### config.mk
export PLATFORM = asap7
export DESIGN_NAME = sent_tx_frame_ctrl
export DESIGN_NICKNAME = d
export VERILOG_FILES = /design/src/rtl/sent_tx_pkg.sv /design/src/rtl/sent_crc4.sv /design/src/rtl/sent_tx_frame_ctrl.sv
export SDC_FILE = /design/constraint.sdc
export NUM_CORES = 1
export LEC_CHECK = 0
export ABC_AREA = 1
export BUFFER_PORTS_ARGS = -buffer_cell BUFx4_ASAP7_75t_R
export CORE_MARGIN = 1.5
export CORE_UTILIZATION = 50
export CORNER = BC
export CTS_CLUSTER_DIAMETER = 15
export DETAILED_ROUTE_END_ITERATION = 8
export HOLD_SLACK_MARGIN = 15.0
export PLACE_DENSITY = 0.75
export SYNTH_ARGS = -nofsm -noshare
export SYNTH_HDL_FRONTEND = slang
export SYNTH_HIERARCHICAL = 1
export SYNTH_MINIMUM_KEEP_SIZE = 0
export SYNTH_SLANG_ARGS = --single-unit
### constraint.sdc
# times in ps, capacitances in fF
create_clock -name clk_tx -period 431 [get_ports clk_tx]
set_input_delay 64.65 -clock clk_tx [delete_from_list [all_inputs] [get_ports clk_tx]]
set_output_delay 64.65 -clock clk_tx [all_outputs]
set_load 5 [all_outputs]
### src/rtl/sent_tx_pkg.sv
// Shared types and constants for the SENT transmit frame path.
// Holds the sequencer state encoding and the SENT CRC4 lookup table.
package sent_tx_pkg;

  typedef enum logic [2:0] {
    ST_IDLE,
    ST_SYNC,
    ST_STATUS,
    ST_DATA,
    ST_CRC,
    ST_PAUSE
  } state_t;

  // T[0] in the low nibble: {0,13,7,10,14,3,9,4,1,12,6,11,15,2,8,5}
  localparam logic [63:0] CRC4_TABLE = 64'h582FB6C1493EA7D0;
  localparam logic [3:0] CRC_SEED_DEFAULT = 4'h5;
  localparam int MAX_NIBBLES = 6;

  function automatic logic [3:0] crc4_lut(input logic [3:0] c);
    return CRC4_TABLE[{c, 2'b00} +: 4];
  endfunction

endpackage

### src/rtl/sent_crc4.sv
// One SENT CRC4 nibble step plus the zero-nibble augmentation step.
// Purely combinational so the RX checker can share it.
module sent_crc4
  import sent_tx_pkg::*;
(
  input  logic [3:0] c_in,
  input  logic [3:0] d,
  output logic [3:0] c_next,
  output logic [3:0] c_final
);

  assign c_final = crc4_lut(c_in);
  assign c_next  = c_final ^ d;

endmodule

### src/rtl/sent_tx_frame_ctrl.sv
// SENT transmit frame sequencer: sync, status, data, CRC, pause.
// Drives the pulse generator and folds the CRC in while nibbles go out.
module sent_tx_frame_ctrl
  import sent_tx_pkg::*;
#(
  parameter int         NUM_DATA_NIBBLES = 6,
  parameter bit         PAUSE_EN         = 1'b1,
  parameter logic [3:0] CRC_SEED         = CRC_SEED_DEFAULT
) (
  input  logic                          clk_tx,
  input  logic                          reset_tx,
  input  logic                          frame_req_i,
  input  logic [3:0]                    status_i,
  input  logic [4*NUM_DATA_NIBBLES-1:0] data_i,
  input  logic                          abort_i,
  output logic                          frame_ack_o,
  output logic                          busy_o,
  output logic                          frame_done_o,
  output logic                          sync_o,
  output logic                          pulse_o,
  output logic                          pause_o,
  output logic                          idle_o,
  output logic [3:0]                    nibble_o,
  input  logic                          pulse_done_i
);

  localparam int W  = 4 * NUM_DATA_NIBBLES;
  localparam int IW = $clog2(MAX_NIBBLES);
  localparam logic [IW-1:0] LAST = IW'(NUM_DATA_NIBBLES - 1);

  state_t        st_q, st_d;
  logic [IW-1:0] idx_q, idx_d;
  logic [3:0]    stat_q, stat_d;
  logic [3:0]    crc_q, crc_d;
  logic [W-1:0]  sr_q, sr_d, sr_shift;
  logic          abort_q, abort_d;
  logic          start, eof;
  logic          ack_d, done_d;
  logic [3:0]    crc_din, crc_next, crc_final;
  logic [3:0]    nibble_d;

  // Data leaves MSB nibble first, so a left shift exposes the next one.
  assign sr_shift = sr_q << 4;
  assign crc_din  = (st_q == ST_STATUS) ? sr_q[W-1 -: 4]
                                        : sr_shift[W-1 -: 4];

  sent_crc4 u_crc (
    .c_in   (crc_q),
    .d      (crc_din),
    .c_next (crc_next),
    .c_final(crc_final)
  );

  always_comb begin
    st_d    = st_q;
    idx_d   = idx_q;
    stat_d  = stat_q;
    sr_d    = sr_q;
    crc_d   = crc_q;
    abort_d = abort_q | (abort_i & (st_q != ST_IDLE));
    start   = 1'b0;
    eof     = 1'b0;
    ack_d   = 1'b0;
    done_d  = 1'b0;

    if (st_q == ST_IDLE) begin
      start = frame_req_i;
    end else if (pulse_done_i) begin
      if (abort_d) begin
        st_d    = ST_IDLE;
        abort_d = 1'b0;
      end else begin
        case (st_q)
          ST_SYNC: st_d = ST_STATUS;
          ST_STATUS: begin
            st_d  = ST_DATA;
            idx_d = '0;
            crc_d = crc_next;
          end
          ST_DATA: begin
            if (idx_q == LAST) begin
              st_d  = ST_CRC;
              crc_d = crc_final;
            end else begin
              idx_d = idx_q + 1'b1;
              sr_d  = sr_shift;
              crc_d = crc_next;
            end
          end
          ST_CRC: begin
            if (PAUSE_EN) st_d = ST_PAUSE;
            else eof = 1'b1;
          end
          ST_PAUSE: eof = 1'b1;
          default: st_d = ST_IDLE;
        endcase
      end
    end

    if (eof) begin
      done_d = 1'b1;
      st_d   = ST_IDLE;
      start  = frame_req_i;
    end

    if (start) begin
      st_d   = ST_SYNC;
      idx_d  = '0;
      stat_d = status_i;
      sr_d   = data_i;
      crc_d  = CRC_SEED;
      ack_d  = 1'b1;
    end

    nibble_d = 4'h0;
    unique case (1'b1)
      st_d == ST_STATUS: nibble_d = stat_d;
      st_d == ST_DATA:   nibble_d = sr_d[W-1 -: 4];
      st_d == ST_CRC:    nibble_d = crc_d;
      default:           nibble_d = 4'h0;
    endcase
  end

  always_ff @(posedge clk_tx or posedge reset_tx) begin
    if (reset_tx) begin
      st_q         <= ST_IDLE;
      idx_q        <= '0;
      stat_q       <= '0;
      sr_q         <= '0;
      crc_q        <= CRC_SEED;
      abort_q      <= 1'b0;
      frame_ack_o  <= 1'b0;
      busy_o       <= 1'b0;
      frame_done_o <= 1'b0;
      sync_o       <= 1'b0;
      pulse_o      <= 1'b0;
      pause_o      <= 1'b0;
      idle_o       <= 1'b1;
      nibble_o     <= 4'h0;
    end else begin
      st_q         <= st_d;
      idx_q        <= idx_d;
      stat_q       <= stat_d;
      sr_q         <= sr_d;
      crc_q        <= crc_d;
      abort_q      <= abort_d;
      frame_ack_o  <= ack_d;
      busy_o       <= (st_d != ST_IDLE);
      frame_done_o <= done_d;
      sync_o       <= (st_d == ST_SYNC);
      pulse_o      <= (st_d == ST_STATUS) || (st_d == ST_DATA) ||
                      (st_d == ST_CRC);
      pause_o      <= (st_d == ST_PAUSE);
      idle_o       <= (st_d == ST_IDLE);
      nibble_o     <= nibble_d;
    end
  end

endmodule

==> results.sh, run 1 <==
export IMPL_status="completed"
export IMPL_crit_start="st_q[0]"
export IMPL_cts_setup_buffers=0
export IMPL_p_seq_share_pct=32.2
export IMPL_critPathMaxStageDelay_ps=73
export IMPL_port_buffers=43
export IMPL_yosys_register_bits=50
export IMPL_place_congestion=0.566
export IMPL_rr_worst_depth=9
export IMPL_hold_viol=0
export IMPL_setup_ws_ps=121
export IMPL_power_switching_mw=0.443
export IMPL_yosysSeqAreaShare_pct=40.7
export IMPL_final_period_utilization_pct=72.0
export IMPL_first_iter_violations=106
export IMPL_finalSetupViolations=0
export IMPL_swShare_pct=46.5
export IMPL_worst_ir_drop_vdd_uv=3790
export IMPL_drtPass1Iterations=2
export IMPL_critPathKind="register to register"
export IMPL_clkLatencyLatePin_ps=44
export IMPL_cp_endpoint="nibble_o[3]"
export IMPL_cts_root_buf="BUFx2"
export IMPL_wl_per_cell_um=1.65
export IMPL_synth_top_area_share_pct=40.7
export IMPL_p_comb_share_pct=57.8
export IMPL_numCtsBuffers=5
export IMPL_synth_top_area_cell="DFFASRHQNx1"
export IMPL_cp_common_cell="NAND2x2"
export IMPL_die_area_um2=160
export IMPL_nets=475
export IMPL_avgViaCountPerCell=6.16
export IMPL_p_leak_nw=26.1
export IMPL_synth_area_um2=46.5
export IMPL_drv_max_cap_violation_count=0
export IMPL_dieHeight_um=12.6
export IMPL_pwr_share_clk_pct=10.0
export IMPL_clkSlewWorstSetupHoldPaths_ps=36
export IMPL_avgSynthCellArea_um2=0.130
export IMPL_period_needed_ps=310
export IMPL_ff2ff_setup_slack_ps=121
export IMPL_reg2reg_to="nibble_o[3]"
export IMPL_ys_flop_type="DFFASRHQNx1"
export IMPL_cts_tree="built"
export IMPL_setup_worst_path_end_class="register"
export IMPL_relSlewSlack_pct=44.3
export IMPL_num_vias=3158
export IMPL_clock_sinks=50
export IMPL_ys_types=27
export IMPL_required_ps=460
export IMPL_io_pins=44
export IMPL_slew_violations=0
export IMPL_start_util_pct=51.2
export IMPL_path_cells="NAND2x2, OAI21x1, NAND3x1, OAI21x1, NAND2x2, NAND2x2, NOR2x2, NAND3x1, NAND2x1"
export IMPL_tns_ps=0
export IMPL_fp_row_count=35
export IMPL_syn_inst=357
export IMPL_clock_fmax_mhz=3220
export IMPL_fill_cells=516
export IMPL_fin_skew_ps=5.83
export IMPL_cts_buffer_depth=2
export IMPL_area_growth_pct=17.0
export IMPL_postRouteAntennaNets=0
export IMPL_powerDensity_nw_per_um2=17500
export IMPL_drive_gt1_share_pct=18.5
export IMPL_h_tree_depth=2
export IMPL_grt_max_degree=29
export IMPL_r2r_start="st_q[0]"
export IMPL_seqCellArea_um2=19.0
export IMPL_synthArstFlopShare_pct=100
export IMPL_diodes=0
export IMPL_die_width_um=12.6
export IMPL_p_int_mw=0.510
export IMPL_synth_warnings=33
export IMPL_drt_total_wl_um=849
export IMPL_worst_path_max_fanout=26
export IMPL_crit_arrival_ps=340
export IMPL_min_path_type="input pin to register"
export IMPL_holdWs_ps=36.3
export IMPL_postCtsResizedCells=0
export IMPL_start_kind="register"
export IMPL_cp_slowest_cell="DFFASRHQNx1"
export IMPL_multi_input_area_um2=22.4
export IMPL_overflow=0
export IMPL_grt_pass1_vias=3021
export IMPL_grt_pass1_wl_um=1410
export IMPL_track_usage_pct=6.54
export IMPL_synth_area_leaders="DFFASRHQNx1 (41%), INVx1 (7.6%), NOR2x1 (7.5%), NAND2x1 (7.3%), NAND3x1 (6.5%)"
export IMPL_dpl_hpwl_um=653
export IMPL_ctsHoldBuffers=0
export IMPL_rsz0062_at_grt="false"
export IMPL_design_core_area_um2=90.8
export IMPL_place_ws_ps=126
export IMPL_drc_errors=0
export IMPL_worst_slew_pin_slew_ps=178
## state kept, by name, summed over array words and instances (netlist names), 3 cells and up
register / flops
crc_q: 4
stat_q: 4
sr_q: 24
st_q: 3
idx_q: 3
nibble_o: 4
## Yosys cell counts (2+ instances only)
cell type	n
INVx1	81
BUFx3	2
AO21x1	29
NOR2x2	5
AND3x1	2
AO32x1	16
NOR2x1	40
AOI21x1	12
NAND2x2	6
BUFx6f	2
OA21x2	4
AO22x1	4
BUFx2	9
NAND3x1	19
NAND2x1	39
AND2x2	6
OAI21x1	17
XOR2x2	6
DFFASRHQNx1	50
## critical path, delay by kind of cell, from the launching register on
kind | cells | cell delay (ps)
and+or+nand+nor | 7 | 143
AOI/OAI and AO/OA | 2 | 71
DFF | 1 | 73
## logic make-up after synthesis
group / Yosys count / share of synthesized area (%)
buffers and inverters: 98 / 11.1
AO/OA/AOI/OAI: 82 / 18.7
other: 1 / 0.0940
flip-flops: 50 / 40.7
XOR/XNOR: 7 / 2.41
AND/OR/NAND/NOR: 119 / 26.9
## stage by stage
step | util (%) | power (mW) | cells | instance area (µm²)
after CTS | 60.0 | 0.956 | 513 | 54.5
after detailed placement | 59.1 | 0.863 | 505 | 53.7
after global placement | 59.1 | 0.856 | 505 | 53.7
final | 60.0 | 0.953 | 513 | 54.5
after global routing | 60.0 | 0.990 | 513 | 54.5
after floorplan | - | 0.806 | 406 | 48.7
## cells in the final DEF, fill, tap and decap left out
cell type    synthesis  routed
TIEHIx1              1      50
AO22x1               4       4
NAND3x1             19      19
XOR2x2               6       6
OAI21x1             17      17
INVx2                1       1
XNOR2x2              1       1
NOR3x1               1       1
NOR2x2               5       5
NOR2x1              40      40
BUFx3                2       1
AO32x1              16      16
AO21x1              29      29
NAND2x1             39      39
NAND2x2              6       6
OR3x1                1       1
INVx5                0       1
AND3x1               2       2
AND2x2               6       6
BUFx2                9       5
AOI21x1             12      12
DFFASRHQNx1         50      50
OA21x2               4       4
INVx3                1       2
BUFx12               0       1
INVx1               81      81
BUFx4                0      43
## how the worst min path moves through the flow
stage | from | to | slack [ps] | cells past startpoint
after floorplan | sr_q[0] | sr_q[0] | 44 | 2
after global placement | sr_q[3] | sr_q[3] | 46 | 2
after detailed placement | sr_q[1] | sr_q[1] | 46 | 2
after CTS | data_i[1] | sr_q[1] | 36 | 2
after global routing | data_i[0] | sr_q[0] | 34 | 2
final | data_i[0] | sr_q[0] | 36 | 2
## power groups by stage
stage | sequential [mW] | combinational (mW) | clock [mW]
floorplan | 0.301 | 0.504 | 0
global placement | 0.311 | 0.545 | 0
detailed placement | 0.312 | 0.551 | 0
CTS | 0.307 | 0.553 | 0.0964
global route | 0.310 | 0.579 | 0.101
finish | 0.307 | 0.551 | 0.0955
## final cells by class
class,instances,share of cell area (%)
clock buffers,6,1.10
clock inverters,2,0.321
inverters,83,6.75
multi-input cells,208,41.0
flip-flops and latches,50,34.8
well taps,70,3.75
tie cells,50,4.02
repair buffers,44,8.22
## metal layers
metal | global-route usage [%] | routed length [µm]
M2 | 14.2 | 304
M3 | 14.0 | 445
M4 | 1.30 | 63
M5 | 2.22 | 36
M6 | 0 | 0
M7 | 0 | 0
Power figures use the tool's default switching activity.
==> inputs of run 2 (changes only) <==
--- a/config.mk
+++ b/config.mk
@@ -5,7 +5,7 @@
 export SDC_FILE = /design/constraint.sdc
 export NUM_CORES = 1
 export LEC_CHECK = 0
-export ABC_AREA = 1
+export ABC_AREA = 0
 export BUFFER_PORTS_ARGS = -buffer_cell BUFx4_ASAP7_75t_R
 export CORE_MARGIN = 1.5
 export CORE_UTILIZATION = 50
==> constraint.sdc (replaced) <==
# times in ps, capacitances in fF
create_clock -name clk_tx -period 320 [get_ports clk_tx]
set_input_delay 48 -clock clk_tx [delete_from_list [all_inputs] [get_ports clk_tx]]
set_output_delay 48 -clock clk_tx [all_outputs]
set_load 5 [all_outputs]
==> results.sh, run 2 <==
export IMPL_ys_types=44
export IMPL_drt_total_wl_um=736
export IMPL_nets=396
export IMPL_ctsHoldBuffers=1
export IMPL_fp_row_count=33
export IMPL_diodes=0
export IMPL_io_pins=44
export IMPL_slew_violations=0
export IMPL_die_width_um=12.0
export IMPL_cts_root_buf="BUFx2"
export IMPL_critPathKind="register to register"
export IMPL_p_comb_share_pct=54.3
export IMPL_port_buffers=43
export IMPL_num_vias=2761
export IMPL_synth_area_um2=40.8
export IMPL_regMostFlops="sr_q"
export IMPL_p_leak_nw=23.5
export IMPL_h_tree_depth=2
export IMPL_avgViaCountPerCell=6.42
export IMPL_p_int_mw=0.770
export IMPL_finalSetupViolations=0
export IMPL_synth_top_area_share_pct=46.4
export IMPL_synth_top_area_cell="DFFASRHQNx1"
export IMPL_drv_max_cap_violation_count=0
export IMPL_period_needed_ps=278
export IMPL_power_switching_mw=0.478
export IMPL_ys_flop_type="DFFASRHQNx1"
export IMPL_cts_tree="built"
export IMPL_mostFrequentLayoutCells="DFFASRHQNx1 (50), TIEHIx1 (50), BUFx4 (43)"
export IMPL_numCtsBuffers=5
export IMPL_track_usage_pct=6.32
export IMPL_dpl_hpwl_um=574
export IMPL_tns_ps=0
export IMPL_die_area_um2=145
export IMPL_utilization_pct=60.9
export IMPL_yosys_register_bits=50
export IMPL_synth_commonest_cells="DFFASRHQNx1 (50), INVx1 (42), AND3x1 (24)"
export IMPL_rsz0062_at_grt="false"
export IMPL_worst_slew_pin_slew_ps=127
export IMPL_cts_buffer_depth=2
export IMPL_syn_inst=273
export IMPL_status="completed"
export IMPL_clkSlewWorstSetupHoldPaths_ps=34
export IMPL_area_growth_pct=19.8
export IMPL_power_total_mw=1.25
export IMPL_worst_path_max_fanout=36
export IMPL_pwr_share_clk_pct=10.2
export IMPL_swShare_pct=38.3
export IMPL_drtPass1Iterations=4
export IMPL_design_core_area_um2=80.4
export IMPL_start_util_pct=50.8
export IMPL_final_period_utilization_pct=86.8
export IMPL_clock_sinks=50
export IMPL_wl_per_cell_um=1.71
export IMPL_min_path_type="input pin to register"
export IMPL_grt_pass1_vias=2503
export IMPL_worst_ir_drop_vdd_uv=6250
export IMPL_fin_skew_ps=4.55
export IMPL_synth_most_common_cell="DFFASRHQNx1"
export IMPL_largest_reg_flops=24
export IMPL_grt_max_degree=37
export IMPL_relSlewSlack_pct=60.2
export IMPL_critPathMaxStageDelay_ps=75
export IMPL_place_congestion=0.527
export IMPL_holdWs_ps=21.0
export IMPL_yosysSeqAreaShare_pct=46.4
export IMPL_fin_cells=430
export IMPL_synthArstFlopShare_pct=100
export IMPL_postCtsResizedCells=0
export IMPL_synth_area_leaders="DFFASRHQNx1 (46%), AND3x1 (5.1%), NOR2x1 (4.7%), INVx1 (4.5%), AO221x2 (4.3%)"
export IMPL_place_ws_ps=44.1
export IMPL_setup_worst_path_end_class="register"
export IMPL_dp_cells=421
export IMPL_setup_ws_ps=42.3
export IMPL_cts_setup_buffers=0
export IMPL_first_iter_violations=83
export IMPL_place_area_um2=48.1
export IMPL_clock_fmax_mhz=3600
export IMPL_synth_warnings=33
export IMPL_grt_pass1_wl_um=1220
export IMPL_path_cells="AND5x2, OR2x6, NAND2x2, INVx5, OR2x2, NOR2x1, AO221x1"
export IMPL_clkLatencyLatePin_ps=43
export IMPL_required_ps=349
export IMPL_powerDensity_nw_per_um2=25500
export IMPL_drc_errors=0
export IMPL_start_kind="register"
export IMPL_crit_arrival_ps=307
export IMPL_postRouteAntennaNets=0
export IMPL_hold_viol=0
export IMPL_drive_gt1_share_pct=33.8
export IMPL_p_seq_share_pct=35.4
export IMPL_cp_slowest_cell="DFFASRHQNx1"
export IMPL_dieHeight_um=12.0
export IMPL_overflow=0
export IMPL_design_area_um2=48.9
export IMPL_avgSynthCellArea_um2=0.150
run 2: cell types whose count changed in the layout (fill, tap and decap cells not counted), sizes merged, moves of 9 or more:
cell	delta
NOR2	-23
AO21	-12
NAND3	-18
INV	-35
NAND2	-40
OAI21	-17
AO221	+18
AO32	-16
AND3	+22
AND2	+9
run 2: worst max-delay path, delay by kind of cell (launching register included):
family                 cells  cell delay (ps)
and+or+nand+nor            5              134
DFF                        1               75
buffers and inverters      1               25
AOI/OAI and AO/OA          1               17
run 2: metal layers:
| metal | GRT usage [%] | vias to the layer above | wire (µm) |
|---|---|---|---|
| M6 | 0 | 0 | 0 |
| M7 | 0 | - | 0 |
| M2 | 14.8 | 1511 | 286 |
| M3 | 12.4 | 172 | 357 |
| M5 | 2.00 | 0 | 33 |
| M4 | 1.62 | 34 | 59 |
| M1 | - | 1044 | - |
run 2: power groups by stage:
stage	Clock [mW]	Sequential [mW]	Combinational, mW
2_1_floorplan	0	0.434	0.627
3_3_place_gp	0	0.449	0.671
3_5_place_dp	0	0.448	0.678
4_1_cts	0.130	0.442	0.679
5_1_grt	0.137	0.449	0.707
6_report	0.127	0.442	0.678
run 2: area by class of cell:
type / instances / area, µm²
Fill cell: 412 / 31.4
Sequential cell: 50 / 19.0
Multi-Input combinational cell: 161 / 18.0
Timing Repair Buffer: 47 / 4.72
Inverter: 48 / 2.32
Tie cell: 50 / 2.19
Tap cell: 66 / 1.92
Clock buffer: 6 / 0.598
Clock inverter: 2 / 0.190
run 2: final timing paths:
kind | start | to | slack (ps) | cells past startpoint
max | st_q[1] | sr_q[18] | 42 | 7
min | status_i[0] | stat_q[0] | 21 | 2
max reg2reg | st_q[1] | sr_q[18] | 42 | 7
min reg2reg | abort_q | abort_q | 48 | 1
max in group asynchronous | reset_tx | sr_q[1] | 204 | 3
min in group asynchronous | reset_tx | stat_q[2] | 35 | 2
run 2: logic make-up after synthesis:
logic type | count (synthesis) | share of synthesized area, %
compound gates | 65 | 19.7
buf+inv | 61 | 9.32
xor+xnor | 11 | 4.39
flops | 50 | 46.4
other cells | 1 | 0.107
simple gates | 85 | 20.1
==> inputs of run 3 (changes only) <==
--- a/config.mk
+++ b/config.mk
@@ -14,6 +14,8 @@
 export DETAILED_ROUTE_END_ITERATION = 8
 export HOLD_SLACK_MARGIN = 15.0
 export PLACE_DENSITY = 0.75
+export RECOVER_POWER = 100
+export SETUP_SLACK_MARGIN = 2.0
 export SYNTH_ARGS = -nofsm -noshare
 export SYNTH_HDL_FRONTEND = slang
 export SYNTH_HIERARCHICAL = 1
==> results.sh, run 3 (synthesis results as in run 2) <==
export IMPL_wl_per_cell_um=1.72
export IMPL_status="completed"
export IMPL_critPathKind="register to register"
export IMPL_design_core_area_um2=80.4
export IMPL_worst_path_max_fanout=36
export IMPL_cp_endpoint="sr_q[5]"
export IMPL_area_growth_pct=19.1
export IMPL_hold_viol=0
export IMPL_clock_fmax_mhz=3510
export IMPL_grt_max_degree=37
export IMPL_start_util_pct=50.8
export IMPL_postRouteAntennaNets=0
export IMPL_avgViaCountPerCell=6.43
export IMPL_required_ps=361
export IMPL_num_vias=2764
export IMPL_min_path_type="input pin to register"
export IMPL_crit_start="st_q[1]"
export IMPL_finalSetupViolations=0
export IMPL_track_usage_pct=6.32
export IMPL_drv_max_cap_violation_count=0
export IMPL_drc_errors=0
export IMPL_first_iter_violations=97
export IMPL_p_leak_nw=23.3
export IMPL_clkSlewWorstSetupHoldPaths_ps=35
export IMPL_overflow=0
export IMPL_relSlewSlack_pct=60.7
export IMPL_port_buffers=43
export IMPL_cts_buffer_depth=2
export IMPL_fin_skew_ps=5.42
export IMPL_fin_cells=430
export IMPL_io_pins=44
export IMPL_dpl_hpwl_um=574
export IMPL_place_congestion=0.527
export IMPL_drive_gt1_share_pct=33.0
export IMPL_drt_total_wl_um=739
export IMPL_h_tree_depth=2
export IMPL_grt_pass1_vias=2503
export IMPL_reg2reg_to="sr_q[5]"
export IMPL_regMostFlops="sr_q"
export IMPL_r2r_start="st_q[1]"
export IMPL_worst_ir_drop_vdd_uv=6240
export IMPL_dp_cells=421
export IMPL_rr_worst_depth=7
export IMPL_period_needed_ps=285
export IMPL_die_width_um=12.0
export IMPL_worst_slew_pin_slew_ps=126
export IMPL_start_kind="register"
export IMPL_powerDensity_nw_per_um2=25500
export IMPL_largest_reg_flops=24
export IMPL_clock_sinks=50
export IMPL_setup_worst_path_end_class="register"
export IMPL_ff2ff_setup_slack_ps=35
export IMPL_rsz0062_at_grt="false"
export IMPL_diodes=0
export IMPL_mostFrequentLayoutCells="DFFASRHQNx1 (50), TIEHIx1 (50), INVx1 (44)"
export IMPL_cts_root_buf="BUFx2"
export IMPL_cts_setup_buffers=0
export IMPL_drtPass1Iterations=4
export IMPL_final_period_utilization_pct=89.1
export IMPL_crit_arrival_ps=327
export IMPL_fill_cells=415
export IMPL_grt_pass1_wl_um=1220
export IMPL_fp_row_count=33
export IMPL_slew_violations=0
export IMPL_dieHeight_um=12.0
export IMPL_numCtsBuffers=5
export IMPL_tns_ps=0
export IMPL_cts_tree="built"
export IMPL_holdWs_ps=21.0
export IMPL_clkLatencyLatePin_ps=43
export IMPL_nets=396
export IMPL_die_area_um2=145
-- run 3: cell types whose count changed in the layout (fill, tap and decap cells not counted) --
cell and delta:
INVx1 +2, AND5x1 +1, INVx3 -1, INVx2 -1, OR2x4 +1, BUFx3 -2
OR2x6 -1, AND5x2 -1, BUFx2 +2
-- run 3: how the worst min path moves through the flow --
stage / to / start / cells past startpoint
3_5_place_dp: abort_q / abort_q / 1
2_1_floorplan: abort_q / pulse_done_i / 1
6_report: stat_q[0] / status_i[0] / 2
4_1_cts: stat_q[2] / status_i[2] / 2
5_1_grt: stat_q[0] / status_i[0] / 2
3_3_place_gp: abort_q / abort_q / 1
-- run 3: power by group --
part / switching [mW] / total, mW / internal, mW
sequential: 0.0750 / 0.442 / 0.367
clock: 0.0795 / 0.128 / 0.0480
combinational: 0.319 / 0.671 / 0.352
-- run 3: critical path, cell delays in order (launching register included) --
cell	delay [ps]
DFFASRHQNx1	74
AND5x1	43
OR2x4	25
NAND2x2	16
INVx5	25
OR2x2	46
NOR2x1	13
AO221x2	27
-- run 3: area by class of cell --
| class | instances | area [µm²] | area share, % |
|---|---|---|---|
| Clock buffer | 6 | 0.598 | 1.23 |
| Clock inverter | 2 | 0.190 | 0.390 |
| Multi-Input combinational cell | 161 | 17.8 | 36.6 |
| Inverter | 48 | 2.27 | 4.68 |
| Tie cell | 50 | 2.19 | 4.50 |
| Tap cell | 66 | 1.92 | 3.96 |
| Sequential cell | 50 | 19.0 | 39.0 |
| Timing Repair Buffer | 47 | 4.69 | 9.66 |
-- run 3: layer usage --
layer  vias to the layer above  wire length (µm)  GRT usage [%]
M3                         164               357           12.4
M5                           0                33           2.00
M7                           -                 0              0
M2                        1522               289           14.8
M4                          34                58           1.62
M6                           0                 0              0
M1                        1044                 -              -
-- run 3: through the flow --
step	util, %	cell area (µm²)	setup WS (ps)	total power, mW
floorplan	-	43.0	65.4	1.06
global placement	59.8	48.1	46.5	1.12
global route	60.5	48.6	26.6	1.29
CTS	60.9	48.9	46.8	1.25
finish	60.5	48.6	34.9	1.24
detailed placement	59.8	48.1	44.1	1.13
-- run 3: what timing repair did --
item	4_1_cts	5_1_grt
hold endpoints to repair	1	0
gates resized for setup	0	0
hold buffers	1	0
